## src/rtl/processor_pkg.sv

```systemverilog
// Shared processor definitions used by the multiply/accumulate engine.
// Contents: multiply opcode encodings, engine state encoding, CPSR N/Z bit
// positions, and small opcode-decode helpers.
package processor_pkg;

    localparam logic [3:0] OP_MUL   = 4'b0000;
    localparam logic [3:0] OP_MLA   = 4'b0001;
    localparam logic [3:0] OP_UMULL = 4'b0100;
    localparam logic [3:0] OP_UMLAL = 4'b0101;
    localparam logic [3:0] OP_SMULL = 4'b0110;
    localparam logic [3:0] OP_SMLAL = 4'b0111;

    // Flag positions in the CPSR, shared with the writeback path
    localparam int unsigned CPSR_N_BIT = 31;
    localparam int unsigned CPSR_Z_BIT = 30;

    typedef enum logic [1:0] {
        ST_IDLE,
        ST_MULTIPLY,
        ST_ACCUMULATE,
        ST_DONE
    } mac_state_t;

    function automatic logic op_is_legal(input logic [3:0] op);
        case (op)
            OP_MUL, OP_MLA, OP_UMULL, OP_UMLAL, OP_SMULL, OP_SMLAL: op_is_legal = 1'b1;
            default:                                               op_is_legal = 1'b0;
        endcase
    endfunction

    // smull/smlal share the 011x encoding
    function automatic logic op_is_signed(input logic [3:0] op);
        op_is_signed = (op[3:1] == 3'b011);
    endfunction

    // Long forms (umull/umlal/smull/smlal) have opcode bit 2 set
    function automatic logic op_is_long(input logic [3:0] op);
        op_is_long = op[2];
    endfunction

    // Accumulating forms have opcode bit 0 set
    function automatic logic op_is_acc(input logic [3:0] op);
        op_is_acc = op[0];
    endfunction

endpackage

```

## src/rtl/multiply_accumulate_unit_multiply_step.sv

```systemverilog
// multiply_step: combinational radix-2^BITS_PER_CYCLE partial-product adder.
// Ports:
//   partial      in  2*WIDTH  running partial product
//   multiplicand in  WIDTH    unsigned multiplicand
//   b_slice      in  BPC      current multiplier digit
//   shift        in  log2(W)  bit weight of the current digit
//   next_partial out 2*WIDTH  partial + (multiplicand * b_slice) << shift
module multiply_step #(
    parameter int unsigned WIDTH          = 32,
    parameter int unsigned BITS_PER_CYCLE = 2
) (
    input  logic [2*WIDTH-1:0]         partial,
    input  logic [WIDTH-1:0]           multiplicand,
    input  logic [BITS_PER_CYCLE-1:0]  b_slice,
    input  logic [$clog2(WIDTH)-1:0]   shift,
    output logic [2*WIDTH-1:0]         next_partial
);

    logic [WIDTH+BITS_PER_CYCLE-1:0] digit_product;

    always_comb begin
        digit_product = {{BITS_PER_CYCLE{1'b0}}, multiplicand}
                      * {{WIDTH{1'b0}}, b_slice};
        next_partial  = partial
                      + ({{(WIDTH-BITS_PER_CYCLE){1'b0}}, digit_product} << shift);
    end

endmodule

```

## src/rtl/multiply_accumulate_unit.sv

```systemverilog
// multiply_accumulate_unit: iterative mul/mla/umull/umlal/smull/smlal engine
// retiring BITS_PER_CYCLE multiplier bits per clock.
// Ports:
//   clk, rst                    clock, synchronous active-high reset
//   start_valid/start_ready     issue handshake (ready only in IDLE)
//   opcode, a, b                operation, multiplicand (rm), multiplier (rs)
//   acc_hi, acc_lo              accumulator words
//   result_valid/result_ready   result handshake
//   result, n_flag, z_flag      2*WIDTH result and writeback flags
//   illegal                     last operation had an unsupported opcode
//   busy                        engine not in IDLE
// Build option: define EARLY_TERMINATION_EN to leave MULTIPLY as soon as the
// remaining multiplier bits are all zero.
module multiply_accumulate_unit
    import processor_pkg::*;
#(
    parameter int unsigned WIDTH          = 32,
    parameter int unsigned BITS_PER_CYCLE = 2
) (
    input  logic                 clk,
    input  logic                 rst,
    input  logic                 start_valid,
    output logic                 start_ready,
    input  logic [3:0]           opcode,
    input  logic [WIDTH-1:0]     a,
    input  logic [WIDTH-1:0]     b,
    input  logic [WIDTH-1:0]     acc_hi,
    input  logic [WIDTH-1:0]     acc_lo,
    output logic                 result_valid,
    input  logic                 result_ready,
    output logic [2*WIDTH-1:0]   result,
    output logic                 n_flag,
    output logic                 z_flag,
    output logic                 illegal,
    output logic                 busy
);

    localparam int unsigned SHW = $clog2(WIDTH);
    localparam logic [SHW-1:0] LAST_SHIFT = SHW'(WIDTH - BITS_PER_CYCLE);
    localparam logic [SHW-1:0] SHIFT_STEP = SHW'(BITS_PER_CYCLE);

    mac_state_t         state;
    logic [3:0]         op_r;
    logic               illegal_r;
    logic               sign_r;
    logic [WIDTH-1:0]   mcand_r;
    logic [WIDTH-1:0]   mplier_r;
    logic [WIDTH-1:0]   acc_hi_r;
    logic [WIDTH-1:0]   acc_lo_r;
    logic [SHW-1:0]     shift_r;
    logic [2*WIDTH-1:0] partial_r;
    logic [2*WIDTH-1:0] partial_next;

    logic [WIDTH-1:0]   a_abs;
    logic [WIDTH-1:0]   b_abs;
    logic               last_step;
    logic [2*WIDTH-1:0] prod;
    logic [2*WIDTH-1:0] sum;
    logic [2*WIDTH-1:0] acc_result;
    logic               acc_n;
    logic               acc_z;

    multiply_step #(
        .WIDTH          (WIDTH),
        .BITS_PER_CYCLE (BITS_PER_CYCLE)
    ) u_step (
        .partial      (partial_r),
        .multiplicand (mcand_r),
        .b_slice      (mplier_r[BITS_PER_CYCLE-1:0]),
        .shift        (shift_r),
        .next_partial (partial_next)
    );

    always_comb begin
        a_abs = a[WIDTH-1] ? ('0 - a) : a;
        b_abs = b[WIDTH-1] ? ('0 - b) : b;

`ifdef EARLY_TERMINATION_EN
        last_step = (shift_r == LAST_SHIFT)
                 || (mplier_r[WIDTH-1:BITS_PER_CYCLE] == '0);
`else
        last_step = (shift_r == LAST_SHIFT);
`endif

        prod = sign_r ? ('0 - partial_r) : partial_r;
        sum  = '0;
        if (op_is_long(op_r)) begin
            sum        = prod + {acc_hi_r, acc_lo_r};
            acc_result = op_is_acc(op_r) ? sum : prod;
        end else begin
            sum        = prod + {{WIDTH{1'b0}}, acc_lo_r};
            acc_result = op_is_acc(op_r) ? {{WIDTH{1'b0}}, sum[WIDTH-1:0]}
                                         : {{WIDTH{1'b0}}, prod[WIDTH-1:0]};
        end

        if (op_is_long(op_r)) begin
            acc_n = acc_result[2*WIDTH-1];
            acc_z = (acc_result == '0);
        end else begin
            acc_n = acc_result[WIDTH-1];
            acc_z = (acc_result[WIDTH-1:0] == '0);
        end

        // Illegal opcodes report a zero result with Z set
        if (illegal_r) begin
            acc_result = '0;
            acc_n      = 1'b0;
            acc_z      = 1'b1;
        end
    end

    always_ff @(posedge clk) begin
        if (rst) begin
            state        <= ST_IDLE;
            start_ready  <= 1'b1;
            result_valid <= 1'b0;
            result       <= '0;
            n_flag       <= 1'b0;
            z_flag       <= 1'b0;
            illegal      <= 1'b0;
            busy         <= 1'b0;
            op_r         <= OP_MUL;
            illegal_r    <= 1'b0;
            sign_r       <= 1'b0;
            mcand_r      <= '0;
            mplier_r     <= '0;
            acc_hi_r     <= '0;
            acc_lo_r     <= '0;
            shift_r      <= '0;
            partial_r    <= '0;
        end else begin
            case (state)
                ST_IDLE: begin
                    if (start_valid) begin
                        op_r        <= opcode;
                        acc_hi_r    <= acc_hi;
                        acc_lo_r    <= acc_lo;
                        partial_r   <= '0;
                        shift_r     <= '0;
                        start_ready <= 1'b0;
                        busy        <= 1'b1;
                        if (op_is_signed(opcode)) begin
                            mcand_r  <= a_abs;
                            mplier_r <= b_abs;
                            sign_r   <= a[WIDTH-1] ^ b[WIDTH-1];
                        end else begin
                            mcand_r  <= a;
                            mplier_r <= b;
                            sign_r   <= 1'b0;
                        end
                        // Illegal opcodes skip MULTIPLY; ACCUMULATE forces the
                        // zero result so DONE is reached one edge after accept.
                        illegal_r <= !op_is_legal(opcode);
                        state     <= op_is_legal(opcode) ? ST_MULTIPLY : ST_ACCUMULATE;
                    end
                end

                ST_MULTIPLY: begin
                    partial_r <= partial_next;
                    mplier_r  <= mplier_r >> BITS_PER_CYCLE;
                    shift_r   <= shift_r + SHIFT_STEP;
                    if (last_step) begin
                        state <= ST_ACCUMULATE;
                    end
                end

                ST_ACCUMULATE: begin
                    result       <= acc_result;
                    n_flag       <= acc_n;
                    z_flag       <= acc_z;
                    illegal      <= illegal_r;
                    result_valid <= 1'b1;
                    state        <= ST_DONE;
                end

                ST_DONE: begin
                    if (result_ready) begin
                        result_valid <= 1'b0;
                        start_ready  <= 1'b1;
                        busy         <= 1'b0;
                        state        <= ST_IDLE;
                    end
                end

                default: state <= ST_IDLE;
            endcase
        end
    end

endmodule
```

## config.mk

```make
export PLATFORM = ihp-sg13g2
export DESIGN_NAME = multiply_accumulate_unit
export DESIGN_NICKNAME = d
export VERILOG_FILES = /design/src/rtl/processor_pkg.sv /design/src/rtl/multiply_accumulate_unit_multiply_step.sv /design/src/rtl/multiply_accumulate_unit.sv
export SDC_FILE = /design/constraint.sdc
export NUM_CORES = 1
export LEC_CHECK = 0
export BUFFER_PORTS_ARGS = -buffer_cell sg13g2_buf_2
export CAP_MARGIN = 40
export CELL_PAD_IN_SITES_DETAIL_PLACEMENT = 1
export CELL_PAD_IN_SITES_GLOBAL_PLACEMENT = 2
export CORE_MARGIN = 22
export CORE_UTILIZATION = 32
export DETAILED_ROUTE_END_ITERATION = 12
export PLACE_DENSITY = 0.73
export REMOVE_ABC_BUFFERS = 1
export SYNTH_ARGS = -nofsm -noshare
export SYNTH_HDL_FRONTEND = slang
export SYNTH_HIERARCHICAL = 1
export SYNTH_SLANG_ARGS = --single-unit
```

## constraint.sdc

```tcl
create_clock -name clk -period 6.1 [get_ports clk]
set_input_delay 1.22 -clock clk [delete_from_list [all_inputs] [get_ports clk]]
set_output_delay 1.22 -clock clk [all_outputs]
set_load 0.05 [all_outputs]
```

==> flow_summary_export.csv, run 1 <==
group,metric,value,unit
status,outcome,"complete, no violations",
global_routing,grt_pass1_vias,37850,
global_routing,grt-ovfl-total,0,
sta,period_minus_slack,5643,ps
yosys,synth_comb_area_leader,"simple AND/OR/NAND/NOR gates",
global_routing,metal4_usage,0.002264,
sta,fmax,177.2,MHz
detailed_routing,vias,36270,
setup_path,critPathTopFamily,"compound AO/OA/AOI/OAI gates",
place,finalWeightedCongestion,0.5159,
clocking,cts_sinks,272,
sta,hold_slack,295.4,ps
global_routing,use_metal2,0.2233,
global_routing,top_usage_layer,"Metal2",
sta,fin_crit_sh,0.9252,
power,power,5.876,mW
yosys,syn_avg_cell_area,11.86,sq um
yosys,synth_compound_area_frac,0.2155,
sta,relSlewSlack,0.7228,
sta,drv_fanout,0,
yosys,ys_seq_area_frac,0.2149,
yosys,yosys.area_share.simple,0.3216,
clocking,worstSkewPairLatency,310,ps
setup_path,crit_type,"reg -> reg",
run,maxCapViolCount,0,
floorplanning,die_y,484.2,microns
floorplanning,die_w,484.2,microns
clocking,cts_htree_levels,3,
setup_path,slowest_stage,"mux4_1",
yosys,synth_xor_area_frac,0.1021,
detailed_routing,dr.pass1.iters,5,
detailed_routing,wl,174600,microns
final_layout,layout-drive-gt1-share,0.05855,
sta,hold_viol_final,0,
yosys,synth.top_cell.area_share,0.2149,
detailed_routing,route.metal3.wl,80410,microns
final_layout,final_core_util,0.3408,
global_routing,globalRouteTotalUtil,0.09423,
detailed_routing,vias_per_cell,6.514,
setup_path,critical_path.max_stage_delay,310,ps
yosys,yosys.area.top_type,"dfrbpq_1",
detailed_routing,wl_metal2,89410,microns
setup_path,worst_setup_path_end_kind,"flip-flop",
detailed_routing,drcViolationCount,0,
sta,max_slew.worst_pin.slew,695.1,ps
final_layout,num-fill-cells,14780,
floorplanning,rows,116,
setup_path,cpMostUsedCell,"a221oi_1",
sta,rsz0062_at_grt,"false",
setup_path,critical_path_required,6270,ps
sta,clock_skew,19.64,ps
yosys,yosys_warnings,4,
setup_path,cp_num_buf_inv,4,
yosys,synth_area_leaders,"dfrbpq_1 (21%), xnor2_1 (7.1%), nand2_1 (7.0%)",
sta,setup_viol,0,
detailed_routing,drtIter0Drc,1911,
global_routing,grt_max_degree,58,
final_layout,diodes,0,
clocking,path_clk_slew,30,ps
global_routing,grt_pass1_wl,265900,microns
clocking,clk_path_buf_depth,3,
place,place.port_buffers,205,
clocking,ctsHoldBuffers,0,
clocking,cts_tree,"done",
place,hpwl,145700,microns
yosys,synth_area,0.06201,sq mm
detailed_routing,metal4_length,4789,microns
yosys,synth-seq-cells,272,
yosys,syn_inst,5228,
worst_hold_path,hold_path_class,"reg -> reg",
power,leakage,7644,nW
final_layout,fin_nets,5698,
floorplanning,initial_utilization,0.3217,
sta,final_max_slew_viol_count,0,
final_layout,multi_input_area,0.04167,sq mm
setup_path,crit_arrival,5820,ps
floorplanning,taps,0,
global_routing,metal3_usage,0.1575,
floorplanning,io_pins,206,
yosys,synth_cell_types,44,
global_routing,antenna_found_initial,1,
floorplanning,die_area,0.2345,sq mm
clocking,cts_root_buf,"buf_16",
yosys,synthMuxAreaShare,0.03272,
setup_path,path_max_fanout,8,
final_layout,syn2layout_area_growth,5.954,%
power,pwr_density_cell,89.42,mW/mm^2
detailed_routing,wl_per_cell,31.36,microns
clocking,cts_made_buffers,44,
detailed_routing,drtAntennaViolNets,0,
setup_path,crit_path_start_kind,"flip-flop",
power,irDropWorstVdd,0.003307,V
final_layout,register_area,0.01333,sq mm
floorplanning,core_area,0.1928,sq mm
[cell usage in the layout (no fill, tap or decap), drive strengths merged]
cell	Yosys	final
nand3	172	172
buf	677	744
xor2	132	132
mux4	18	18
or2	54	54
a21oi	407	407
o21ai	382	382
nor2b	80	80
nand2	604	604
dfrbpq	272	272
tielo	1	1
nand4	77	77
or3	31	31
inv	181	183
nor3	177	177
mux2	74	74
nor2	577	577
nor4	93	93
tiehi	1	272
and2	148	148
xnor2	304	304
and3	59	59
a22oi	244	244
nand3b	29	29
or4	23	23
a221oi	137	137
nand2b	112	112
and4	41	41
a21o	121	121
[metrics by stage]
step	area, sq um	TNS (ps)	cells	worst slack (ps)
6_report	65700	0	5568	456.5
5_1_grt	65700	0	5568	1.381
4_1_cts	65560	0	5552	292.3
3_5_place_dp	63280	0	5500	308.3
3_3_place_gp	63280	0	5500	491.6
2_1_floorplan	57960	-522.3	4822	-319.3
[kinds of logic (layout without fill, tap and decap cells)]
kind of cell | after synthesis | in the layout
AO/OA/AOI/OAI | 1291 | 1291
XOR/XNOR | 436 | 436
buffers and inverters | 858 | 927
flip-flops | 272 | 272
multiplexers | 92 | 92
other | 2 | 273
AND/OR/NAND/NOR | 2277 | 2277
[repair_timing]
| item | CTS | global route |
|---|---|---|
| endpoints found under the setup margin | 0 | 4 |
| setup buffers | 0 | 16 |
| endpoints found under the hold margin | 0 | 0 |
| resized for setup | 0 | 1 |
[power by group]
part	total, mW	internal (mW)	switching [mW]
combinational	1.41	0.479	0.926
sequential	2.63	2.55	0.0837
clock	1.84	1.19	0.641
total	5.88	4.22	1.65
[final timing paths]
kind | startpoint | to | slack [ps] | cells after the start
worst min register to register | result[33] | result[33] | 300 | 2
worst max-delay path | mplier_r[0] | partial_r[63] | 460 | 32
worst min-delay path | result[33] | result[33] | 300 | 2
worst max register to register | mplier_r[0] | partial_r[63] | 460 | 32
[area by class of cell]
class	instances	share of cell area
Multi-Input combinational cell	4096	0.6342
Clock buffer	50	0.03452
Timing Repair Buffer	694	0.08312
Tie cell	273	0.03015
Sequential cell	272	0.2028
Inverter	181	0.01499
Clock inverter	2	0.0001657
[layer usage]
metal   up-vias  part of all wire
Metal1    18560                 -
Metal2    17080              0.51
Metal3      617              0.46
Metal4        8             0.027
Metal5        -           0.00013
[cell usage after synthesis]
cell,number
o21ai_1,382
or4_1,22
and2_2,1
xor2_1,132
nor2_1,576
and4_2,1
dfrbpq_1,272
buf_2,115
buf_4,65
nand2b_2,2
nor4_2,22
a221oi_1,137
buf_8,19
buf_16,3
tielo,1
nor4_1,71
and3_1,58
nor2_2,1
a22oi_1,244
a21oi_2,5
mux2_1,74
a21oi_1,402
a21o_1,119
and3_2,1
nand2_1,594
or3_1,31
nand3_1,172
nor3_1,171
nand2b_1,110
and2_1,147
tiehi,1
buf_1,475
mux4_1,18
or4_2,1
a21o_2,2
inv_1,181
xnor2_1,304
nand2_2,10
and4_1,40
nand4_1,77
nor2b_1,80
nand3b_1,29
nor3_2,6
or2_1,54
[worst min-delay path: stages, from the launching register on]
cell and delay (ps):
dfrbpq_1 170, nand2_1 30, a21oi_1 50
[registers in the layout (all words and copies together) (netlist names), 2 cells and up]
| name | cells |
|---|---|
| acc_hi_r | 32 |
| acc_lo_r | 32 |
| mcand_r | 32 |
| mplier_r | 32 |
| op_r | 2 |
| partial_r | 64 |
| result | 64 |
| shift_r | 4 |
| state | 2 |
(Power assumes the default switching activity.)
==> run 2, diff against run 1 <==
- SYNTH_HIERARCHICAL: 1 -> default
==> run 2 against run 1 <==
  * Register-to-register slack improved by 20 ps
  * Sequential power decreased by 2%
  * Worst hold slack got worse by 3.3 ps
  * Synthesized cell count decreased by 6.8%
  * Sequential share of layout area increased by 1.4 points
  * Clock skew decreased by 2.9 ps
  * Critical path depth increased by 5
  * Via count decreased by 8.8%
  * Wire length decreased by 10%
  * Fmax increased by 0.36%
  * Combinational power decreased by 26%
==> flow_summary_export.csv, run 2 <==
group,metric,value,unit
final_layout,final_core_util,0.3431,
floorplanning,rows,112,
detailed_routing,drtAntennaViolNets,0,
worst_hold_path,hold_path_class,"reg -> reg",
setup_path,worst_setup_path_end_kind,"flip-flop",
detailed_routing,metal4_length,3006,microns
power,pwr_density_cell,88.29,mW/mm^2
clocking,cts_root_buf,"buf_16",
final_layout,top_regs,"partial_r (64), result (64)",
setup_path,critical_path_required,6270,ps
detailed_routing,wl,157100,microns
yosys,yosys_warnings,1,
sta,fmax,177.8,MHz
place,finalWeightedCongestion,0.5003,
sta,fin_crit_sh,0.9218,
setup_path,crit_path_start_kind,"flip-flop",
clocking,cts_htree_levels,3,
final_layout,syn2layout_area_growth,6.919,%
setup_path,worst_r2r_startpoint,"partial_r[2]",
global_routing,grt-ovfl-total,0,
power,leakage,7107,nW
run,maxCapViolCount,0,
sta,hold_slack,292.0,ps
yosys,ys.flop_type,"dfrbpq_1",
yosys,synth_cell_types,44,
setup_path,cpMostUsedCell,"o21ai_1",
place,hpwl,130100,microns
clocking,ctsHoldBuffers,0,
power,power,5.436,mW
floorplanning,die_area,0.2192,sq mm
sta,clock_skew,16.75,ps
clocking,path_clk_slew,30,ps
final_layout,final_common_cell,"nor2_1",
global_routing,globalRouteTotalUtil,0.09012,
setup_path,crit_type,"reg -> reg",
yosys,syn_inst,4875,
detailed_routing,vias_per_cell,6.276,
worst_hold_path,min_to,"result[57]",
final_layout,layout_common_cells,"nor2_1 (593), nand2_1 (576), buf_1 (477)",
floorplanning,die_y,468.2,microns
yosys,synth-seq-cells,272,
setup_path,r2r_slack,480,ps
clocking,worstSkewPairLatency,300,ps
detailed_routing,drcViolationCount,0,
sta,hold_viol_final,0,
clocking,cts_sinks,272,
yosys,yosysMostFrequentCell,"nor2_1",
sta,max_slew.worst_pin.slew,899.4,ps
floorplanning,initial_utilization,0.3209,
detailed_routing,vias,33070,
detailed_routing,route.metal3.wl,73410,microns
sta,setup_viol,0,
global_routing,grt_pass1_vias,34900,
yosys,synthTopCellsByCount,"nor2_1 (594), nand2_1 (577), buf_1 (466)",
detailed_routing,wl_metal2,80650,microns
yosys,synth_area,0.05759,sq mm
place,place.port_buffers,205,
floorplanning,die_w,468.2,microns
clocking,cts_tree,"done",
power,irDropWorstVdd,0.002843,V
floorplanning,taps,0,
setup_path,critical_path.max_stage_delay,250,ps
final_layout,diodes,0,
detailed_routing,wl_per_cell,29.81,microns
sta,relSlewSlack,0.6413,
floorplanning,core_area,0.1794,sq mm
global_routing,antenna_found_initial,0,
sta,final_max_slew_viol_count,0,
setup_path,crit_arrival,5790,ps
global_routing,grt_max_degree,9,
final_layout,fin_nets,5401,
worst_hold_path,min_path_cells,2,
clocking,clk_path_buf_depth,3,
yosys,ys_seq_area_frac,0.2314,
clocking,cts_made_buffers,43,
yosys,synth_area_leaders,"dfrbpq_1 (23%), nor2_1 (7.5%), nand2_1 (7.3%)",
yosys,synth.top_cell.area_share,0.2314,
setup_path,r2r_cells,37,
floorplanning,io_pins,206,
detailed_routing,drtIter0Drc,1584,
final_layout,layout-drive-gt1-share,0.06263,
yosys,yosys.area.top_type,"dfrbpq_1",
global_routing,grt_pass1_wl,240800,microns
setup_path,path_max_fanout,8,
detailed_routing,dr.pass1.iters,7,
worst_hold_path,worstHoldStart,"result[57]",
status,outcome,"complete, no violations",
yosys,syn_avg_cell_area,11.81,sq um
sta,drv_fanout,0,
setup_path,r2r-end,"z_flag",
setup_path,slowest_stage,"and4_1",
sta,period_minus_slack,5623,ps
-- run 2: changes by cell type after synthesis, sizes merged, moves of 36 or more --
cell	before	now
nor4	93	42
xnor2	304	268
a22oi	244	196
a21o	121	84
and2	148	108
a221oi	137	100
o21ai	382	448
buf	677	634
-- run 2: timing repair --
| action | 4_1_cts | 5_1_grt |
|---|---|---|
| endpoints found under the setup margin | 0 | 13 |
| setup buffers | 0 | 52 |
| gates resized for setup | 0 | 18 |
-- run 2: critical path, delay by kind of cell (launching register included) --
family          cells  cell delay, ps
compound gates     17            2400
buf+inv             5             760
flops               1             220
simple gates       15            2130
-- run 2: worst max-delay path by stage --
stage	startpoint	to	slack, ps	cells after the start
6_report	partial_r[2]	z_flag	480	37
5_1_grt	mplier_r[1]	partial_r[59]	-30	35
4_1_cts	partial_r[2]	z_flag	80	34
3_5_place_dp	partial_r[2]	z_flag	90	34
3_3_place_gp	partial_r[2]	z_flag	170	32
2_1_floorplan	mplier_r[0]	partial_r[63]	-270	32
-- run 2: cells by family (layout without fill, tap and decap cells) --
group           after synthesis  count (layout)  share of synthesized area
simple gates               2122            2122                     0.3130
buf+inv                     796             919                     0.1178
other cells                   1             272                  0.0001260
mux                          58              58                    0.02354
compound gates             1236            1236                     0.2158
flops                       272             272                     0.2314
xor+xnor                    390             390                    0.09832
-- run 2: metrics by stage --
stage	cell area (sq um)	std cells	setup WS, ps	setup TNS, ps
after CTS	61050	5217	76.68	0
after detailed placement	58820	5168	85.37	0
after global placement	58820	5168	169.1	0
final	61570	5269	477.0	0
after floorplan	53670	4511	-271.8	-703.3
after global routing	61570	5269	-33.13	-78.79
-- run 2: final cells by class --
type | instances | area [sq um]
repair buffers | 709 | 5588
clock buffers | 49 | 2223
inverters | 161 | 896.3
fillers | 13720 | 117900
tie cells | 272 | 1974
flip-flops and latches | 272 | 13330
multi-input cells | 3806 | 37560
-- run 2: power by group --
group	internal (mW)	switching, mW
clock network	1.17	0.631
registers	2.52	0.0676
logic	0.368	0.677
total	4.05	1.38
-- run 2: routing by layer --
| layer | up-vias | GRT usage | share of wire |
|---|---|---|---|
| Metal2 | 15440 | 0.2110 | 0.51 |
| Metal4 | 4 | 0.0007157 | 0.019 |
| Metal1 | 17180 | - | - |
| Metal3 | 443 | 0.1539 | 0.47 |
| Metal5 | - | 0 | 0.000045 |
==> run 3, diff against run 2 <==
- CORE_MARGIN: 22 -> default
==> run 3 against run 2 <==
  * Via count stayed put
  * Fmax down 1.6%
  * Utilization rose by 0.35 points
  * Sequential power about the same
  * Power is essentially flat
  * Global-route usage rose by 0.37 points
  * Critical path type unchanged
==> flow_summary_export.csv, run 3 (synthesis gave the netlist of run 2 again) <==
group,metric,value,unit
power,cell_internal_pwr,4.054,mW
detailed_routing,dr.pass1.iters,5,
sta,hold_slack,294.6,ps
detailed_routing,vias,33070,
power,power_switching,1.375,mW
sta,hold_viol_final,0,
clocking,cts_root_buf,"buf_16",
place,place_ws,180.3,ps
floorplanning,io_pins,206,
place,place.port_buffers,205,
clocking,worstSkewPairLatency,290,ps
sta,fmax,175.0,MHz
sta,setup_viol,0,
setup_path,worst_setup_path_end_kind,"flip-flop",
sta,fin_crit_sh,0.9367,
final_layout,top_regs,"partial_r (64), result (64)",
global_routing,antenna_found_initial,3,
worst_hold_path,min_path_cells,2,
floorplanning,core_area,0.1778,sq mm
power,p_comb_frac,0.193,
setup_path,r2r_cells,34,
floorplanning,die_y,459.2,microns
sta,max_slew.worst_pin.slew,829.8,ps
power,clockPowerShare,0.332,
final_layout,final_common_cell,"nor2_1",
detailed_routing,wl_metal2,79070,microns
setup_path,crit_arrival,5870,ps
sta,fin_ws,386.3,ps
power,leakage,6978,nW
power,pwr_density_cell,88.18,mW/mm^2
clocking,ctsHoldBuffers,0,
setup_path,slowest_stage,"nor4_2",
place,hpwl,129700,microns
setup_path,critical_path.max_stage_delay,250,ps
final_layout,final_cells,5284,
setup_path,crit_type,"reg -> reg",
sta,rsz0062_at_grt,"true",
setup_path,crit_path_start_kind,"flip-flop",
sta,drv_fanout,0,
detailed_routing,drcViolationCount,0,
place,finalWeightedCongestion,0.5110,
floorplanning,initial_utilization,0.3238,
sta,relSlewSlack,0.6691,
detailed_routing,wl_per_cell,29.69,microns
clocking,cts_tree,"done",
global_routing,grt_max_degree,9,
floorplanning,taps,0,
setup_path,path_max_fanout,5,
final_layout,fin_nets,5416,
clocking,path_clk_slew,30,ps
global_routing,grt_pass1_wl,239600,microns
final_layout,syn2layout_area_growth,7.052,%
setup_path,cp_num_buf_inv,3,
detailed_routing,metal4_length,3452,microns
final_layout,layout-drive-gt1-share,0.06094,
floorplanning,die_w,459.2,microns
clocking,cts_htree_levels,3,
power,p_seq_frac,0.476,
detailed_routing,wl,156900,microns
setup_path,cp.depth,34,
detailed_routing,drtIter0Drc,1607,
setup_path,critical_path_required,6260,ps
worst_hold_path,hold_path_class,"reg -> reg",
detailed_routing,drtAntennaViolNets,0,
place,placedCellCount,5197,
power,switching_share,0.2529,
final_layout,layout_common_cells,"nor2_1 (593), nand2_1 (577), buf_1 (495)",
sta,clock_skew,13.13,ps
sta,final_max_slew_viol_count,0,
run,maxCapViolCount,0,
sta,period_minus_slack,5714,ps
setup_path,critPathTopFamily,"simple AND/OR/NAND/NOR gates",
final_layout,diodes,0,
status,outcome,"complete, no violations",
clocking,clk_path_buf_depth,3,
global_routing,grt-ovfl-total,0,
floorplanning,die_area,0.2109,sq mm
detailed_routing,route.metal3.wl,74360,microns
detailed_routing,vias_per_cell,6.258,
global_routing,globalRouteTotalUtil,0.09385,
final_layout,num-fill-cells,13660,
clocking,cts_sinks,272,
floorplanning,rows,111,
clocking,cts_made_buffers,43,
global_routing,grt_pass1_vias,34980,
power,irDropWorstVdd,0.005821,V
## run 3: path summary, 6_finish.rpt
check	from	endpoint	slack, ps
min	result[38]	result[38]	290
min reg2reg	result[38]	result[38]	290
max	partial_r[2]	z_flag	390
max reg2reg	partial_r[2]	z_flag	390
## run 3: area by class of cell
| type | instances | area (sq um) | area share |
|---|---|---|---|
| tie | 272 | 1974 | 0.03202 |
| multi-input combinational | 3806 | 37540 | 0.6089 |
| timing repair buffer | 724 | 5690 | 0.09230 |
| sequential | 272 | 13330 | 0.2162 |
| clock buffer | 49 | 2223 | 0.03605 |
| inverter | 161 | 896.3 | 0.01454 |
## run 3: power groups by stage
stage	Sequential [mW]	Clock, mW	Combinational [mW]
final	2.58	1.80	1.05
after global routing	2.59	1.91	1.17
after CTS	2.59	1.83	1.04
after detailed placement	2.61	0	1.03
after global placement	2.60	0	1.02
after floorplan	2.63	0	0.624
## run 3: tightest hold or removal path, stage by stage, from the launching register on
cell,delay (ps)
dfrbpq_1,170
nand2_1,30
a21oi_1,50
## run 3: per-layer routing
metal / up-vias / track usage / part of all wire
Metal4: 4 / 0.002844 / 0.022
Metal3: 409 / 0.1623 / 0.47
Metal5: - / 0 / 0.000083
Metal2: 15430 / 0.2143 / 0.50
Metal1: 17220 / - / -
## run 3: through the flow
| stage | instance area (sq um) | util | setup TNS (ps) | power, mW |
|---|---|---|---|---|
| floorplan | 53670 | - | -703.3 | 3.256 |
| finish | 61650 | 0.3466 | 0 | 5.436 |
| CTS | 61280 | 0.3446 | 0 | 5.456 |
| detailed placement | 59050 | 0.3321 | 0 | 3.640 |
| global placement | 59050 | 0.3321 | 0 | 3.626 |
| global route | 61650 | 0.3466 | -54.27 | 5.672 |
## run 3: timing repair
action	4_1_cts	5_1_grt
setup endpoints to repair	0	13
gates resized for setup	0	12
setup buffers	0	38
